$ cat config.mk
export PLATFORM = asap7
export DESIGN_NAME = contador_param
export DESIGN_NICKNAME = d
export VERILOG_FILES = /design/src/rtl/contador_param.sv
export SDC_FILE = /design/constraint.sdc
export NUM_CORES = 1
export LEC_CHECK = 0
export ABC_AREA = 1
export CORE_ASPECT_RATIO = 1.4
export CORE_MARGIN = 3
export CORE_UTILIZATION = 60
export CORNER = BC
export CTS_CLUSTER_DIAMETER = 15
export DETAILED_ROUTE_END_ITERATION = 8
export DONT_BUFFER_PORTS = 1
export GPL_ROUTABILITY_DRIVEN = 0
export PLACE_DENSITY_LB_ADDON = 0.05
export SYNTH_ARGS = -nofsm -noshare
export SYNTH_HDL_FRONTEND = slang
export SYNTH_SLANG_ARGS = --single-unit
$ cat constraint.sdc
# times in ps, capacitances in fF
create_clock -name clk -period 310 [get_ports clk]
set_clock_uncertainty 5 [all_clocks]
set_input_delay 31 -clock clk [delete_from_list [all_inputs] [get_ports clk]]
set_output_delay 31 -clock clk [all_outputs]
set_load 2 [all_outputs]
$ cat src/rtl/contador_param.sv
// Single-register up/down/step/load counter with wrap or saturate at the boundaries,
// registered load/rco pulses and a sticky overflow flag.
module contador_param #(
    parameter int WIDTH = 32,
    parameter     STEP  = 3
) (
    input  logic             clk,
    input  logic             reset,
    input  logic             enable,
    input  logic [1:0]       mode,
    input  logic [WIDTH-1:0] D,
    input  logic             saturate,
    input  logic             clr_ovf,
    output logic             load,
    output logic             rco,
    output logic             ovf,
    output logic [WIDTH-1:0] Q
);

    typedef enum logic [1:0] {
        MODE_UP   = 2'b00,
        MODE_DN   = 2'b01,
        MODE_STEP = 2'b10,
        MODE_LOAD = 2'b11
    } mode_e;

    // All arithmetic is one bit wider than the counter; the top bit is the carry/borrow.
    localparam logic [WIDTH:0] ONE_X  = {{WIDTH{1'b0}}, 1'b1};
    localparam logic [WIDTH:0] STEP_X = (WIDTH+1)'(STEP);

    logic [WIDTH-1:0] q_q, q_d;
    logic             load_q, load_d;
    logic             rco_q, rco_d;
    logic             ovf_q, ovf_d;

    logic [WIDTH:0]   q_ext;
    logic [WIDTH:0]   up_x;
    logic [WIDTH:0]   dn_x;
    logic [WIDTH:0]   st_x;

    assign q_ext = {1'b0, q_q};
    assign up_x  = q_ext + ONE_X;
    assign dn_x  = q_ext - ONE_X;
    assign st_x  = q_ext - STEP_X;

    always_comb begin
        q_d    = q_q;
        load_d = 1'b0;
        rco_d  = 1'b0;
        if (enable) begin
            case (mode_e'(mode))
                MODE_UP: begin
                    rco_d = up_x[WIDTH];
                    q_d   = (saturate && up_x[WIDTH]) ? q_q : up_x[WIDTH-1:0];
                end
                MODE_DN: begin
                    rco_d = dn_x[WIDTH];
                    q_d   = (saturate && dn_x[WIDTH]) ? q_q : dn_x[WIDTH-1:0];
                end
                MODE_STEP: begin
                    rco_d = st_x[WIDTH];
                    q_d   = (saturate && st_x[WIDTH]) ? '0 : st_x[WIDTH-1:0];
                end
                MODE_LOAD: begin
                    q_d    = D;
                    load_d = 1'b1;
                end
                default: begin
                    q_d = q_q;
                end
            endcase
        end
        // A boundary crossing in the same cycle as a clear keeps the flag set.
        ovf_d = rco_d | (ovf_q & ~clr_ovf & ~load_d);
    end

    always_ff @(posedge clk or negedge reset) begin
        if (!reset) begin
            q_q    <= '0;
            load_q <= 1'b0;
            rco_q  <= 1'b0;
            ovf_q  <= 1'b0;
        end else begin
            q_q    <= q_d;
            load_q <= load_d;
            rco_q  <= rco_d;
            ovf_q  <= ovf_d;
        end
    end

    assign Q    = q_q;
    assign load = load_q;
    assign rco  = rco_q;
    assign ovf  = ovf_q;

endmodule

==> qor.yml <==
run_status:
  status: "finished, final reports clean"
synth:
  ys_seq_elements: 35
  yosys-top-cells-area: "DFFASRHQNx1, NAND2x1, NOR2x1"
  syn_area_per_cell_um2: 0.1151
  synth_area_um2: 73.88
  synth_top_area_cell: "DFFASRHQNx1"
  ys_warn_count: 1
  synthCells: 642
  synth_top_area_share_pct: 17.96
  seq_area_frac_synth_pct: 17.96
  synth_cell_types: 35
worst_hold_path:
  worstHoldPathCells: 3
  worstHoldStart: "D[14]"
  hp-class: "in2reg"
  hold_path_end: "Q[14]$_DFFE_PN0P_"
detailed_routing:
  drt_iter0_drc: 130
  drc: 0
  wl_per_cell_um: 2.468
  ant_nets: 0
  viasPerCell: 7.116
  routed_wl_um: 1950
  drt-pass1-iter-count: 4
  vias: 5622
critical_path:
  crit_family: "simple AND/OR/NAND/NOR gates"
  cp_max_fo: 31
  crit_top_cell: "NAND2x2"
  cp_cell_sequence: "NAND2x2 > NOR2x2 > NAND2x2 > NOR2x1 > INVx2 > NOR2x1 > OAI21x1 > NAND2x2 > BUFx6f > AND2x2 > AOI21x1 > BUFx2"
  cp.required_ps: 335
  critPathSlowestCell: "DFFASRHQNx1"
  crit_type: "reg2reg"
  critPathLaunchType: "flop"
  ff2ff_setup_slack_ps: 7
  crit_path_start: "Q[6]$_DFFE_PN0P_"
  arrival_ps: 329
  setup.worst_path.end_class: "flop"
  reg2reg_from: "Q[6]$_DFFE_PN0P_"
  reg2reg_to: "Q[31]$_DFFE_PN0P_"
  slowest_delay_ps: 68
  path_buf_inv: 3
  reg2regPathDepth: 12
floorplanning:
  ios: 74
  die_area_um2: 294.2
  floorplan.rows: 47
  initial_core_util_pct: 62.32
  core_um2: 118.6
  fp.dieH_um: 19.13
  die_w_um: 15.38
timing:
  final_max_slew_viol_count: 0
  rsz0062_at_grt: "false"
  fin_crit_sh_pct: 97.89
  period_minus_slack_ps: 303.5
  setup_viol: 0
  tightest_slew_ps: 124.3
  holdWs_ps: 0.2776
  setup_tns_ps: 0
  clock.fmax_mhz: 3295
  hold_viol_final: 0
  slew_headroom_pct: 61.17
clock_network:
  cts-root-buf: "BUFx4"
  clock_sinks: 35
  clk_latency_ps: 43
  path_clk_slew_ps: 18
  tritoncts: "done"
  cts-buffers-inserted: 5
  clk_path_buf_depth: 2
  htree_levels: 2
  ctsResizeCount: 0
placement:
  port_buffers: 0
  hpwlAfterDp_um: 1536
grt:
  grt_overflow: 0
  grt_util_all_layers_pct: 7.820
  grt_pass1_vias: 5311
  grt_max_degree: 36
  grt_pass1_wl_um: 2869
finish:
  area_delta_synth_final_pct: 6.749
  insertedDiodeCount: 0
  final_nets: 734
  drive_gt1_share_pct: 28.02
  fill_cells: 703
power_and_ir_drop:
  leakage_nw: 45.33
  fin_total_pwr_mw: 0.8288
  powerDensity_nw_per_um2: 10510
  irDropWorstVdd_uv: 3165
flow_run:
  drv_cap: 0
## cells in the final DEF (no fill, tap or decap), drive strengths merged
cell       netlist  final
NAND3            9      9
AO21            30     30
NOR2           105    105
BUF             43     63
AND4             7      7
OR4              1      1
AO32             7      7
NAND2          114    114
OAI21           32     32
OA21            16     16
AND2            42     42
DFFASRHQN       35     35
AOI211           6      6
OA211            3      3
AOI22            5      5
OAI22            3      3
INV             66     66
TIEHI            1     35
NOR3             9      9
XOR2            36     36
AO22             3      3
AND3            29     29
OR2              3      3
AOI21           36     36
AOI221           1      1
## worst register-to-register path: cells and delay by family, from the launching register on
family,cells,stage delay (ps)
buf+inv,3,46
compound gates,2,24
flops,1,68
simple gates,7,147
## cell type report
type / count / area (um^2) / share of cell area [%]
Tie cell: 35 / 1.531 / 1.941
Tap cell: 94 / 2.741 / 3.476
Sequential cell: 35 / 13.27 / 16.82
Clock buffer: 8 / 0.9331 / 1.183
Multi-Input combinational cell: 497 / 52.98 / 67.18
Inverter: 66 / 2.989 / 3.790
Timing Repair Buffer: 55 / 4.418 / 5.602
## state kept, by name, summed over array words and instances (netlist names)
| signal | flops |
|---|---|
| rco | 1 |
| Q | 32 |
| load | 1 |
| ovf | 1 |
## stage by stage
stage / util, % / area, um^2 / worst slack [ps] / instances
detailed placement: 63.76 / 75.58 / 25.93 / 750
CTS: 66.45 / 78.78 / 11.02 / 789
global placement: 63.76 / 75.58 / 30.26 / 750
finish: 66.52 / 78.86 / 6.542 / 790
floorplan: - / 75.36 / 52.73 / 676
global route: 66.52 / 78.86 / 2.247 / 790
## cells by family (layout without fill, tap and decap cells)
| family | count (synthesis) | count (layout) | share of synthesized area (%) |
|---|---|---|---|
| simple gates | 319 | 319 | 42.02 |
| compound gates | 142 | 142 | 21.89 |
| buf+inv | 109 | 129 | 10.26 |
| xor+xnor | 36 | 36 | 7.815 |
| flops | 35 | 35 | 17.96 |
| other cells | 1 | 35 | 0.05921 |
## Yosys cell counts (all sizes together)
master,count
OA211,3
AND2,42
XOR2,36
NAND3,9
OR4,1
NAND2,114
AO21,30
AO22,3
OA21,16
AOI21,36
INV,66
OAI21,32
OAI22,3
AOI221,1
AO32,7
AOI22,5
TIEHI,1
AOI211,6
NOR2,105
OR2,3
BUF,43
NOR3,9
AND4,7
AND3,29
DFFASRHQN,35
## timing repair
| action | 4_1_cts | 5_1_grt |
|---|---|---|
| endpoints found under the hold margin | 58 | 0 |
| hold buffers | 31 | 0 |
| setup buffers | 0 | 1 |
| endpoints found under the setup margin | 0 | 1 |
## power breakdown
part	internal [mW]	switching (mW)
Clock	0.0716	0.0633
Sequential	0.175	0.0513
Combinational	0.199	0.269
Total	0.445	0.383
## metal layers
layer | part of all wire (%) | GRT usage, % | vias to the layer above | wire length [um]
M1 | - | - | 2126 | -
M2 | 29 | 13.78 | 3091 | 568
M3 | 55 | 18.38 | 336 | 1079
M4 | 10 | 2.549 | 67 | 202
M5 | 5.0 | 2.606 | 2 | 98
M6 | 0 | 0 | 0 | 0
M7 | 0 | 0 | - | 0
## worst max path at each step
stage / end / slack (ps) / cells past startpoint
floorplan: Q[9]$_DFFE_PN0P_ / 53 / 11
global route: Q[31]$_DFFE_PN0P_ / 2 / 12
detailed placement: Q[28]$_DFFE_PN0P_ / 26 / 10
global placement: Q[6]$_DFFE_PN0P_ / 30 / 10
CTS: Q[31]$_DFFE_PN0P_ / 11 / 11
finish: Q[31]$_DFFE_PN0P_ / 7 / 12
No activity file was read; power rests on OpenSTA's default activity.
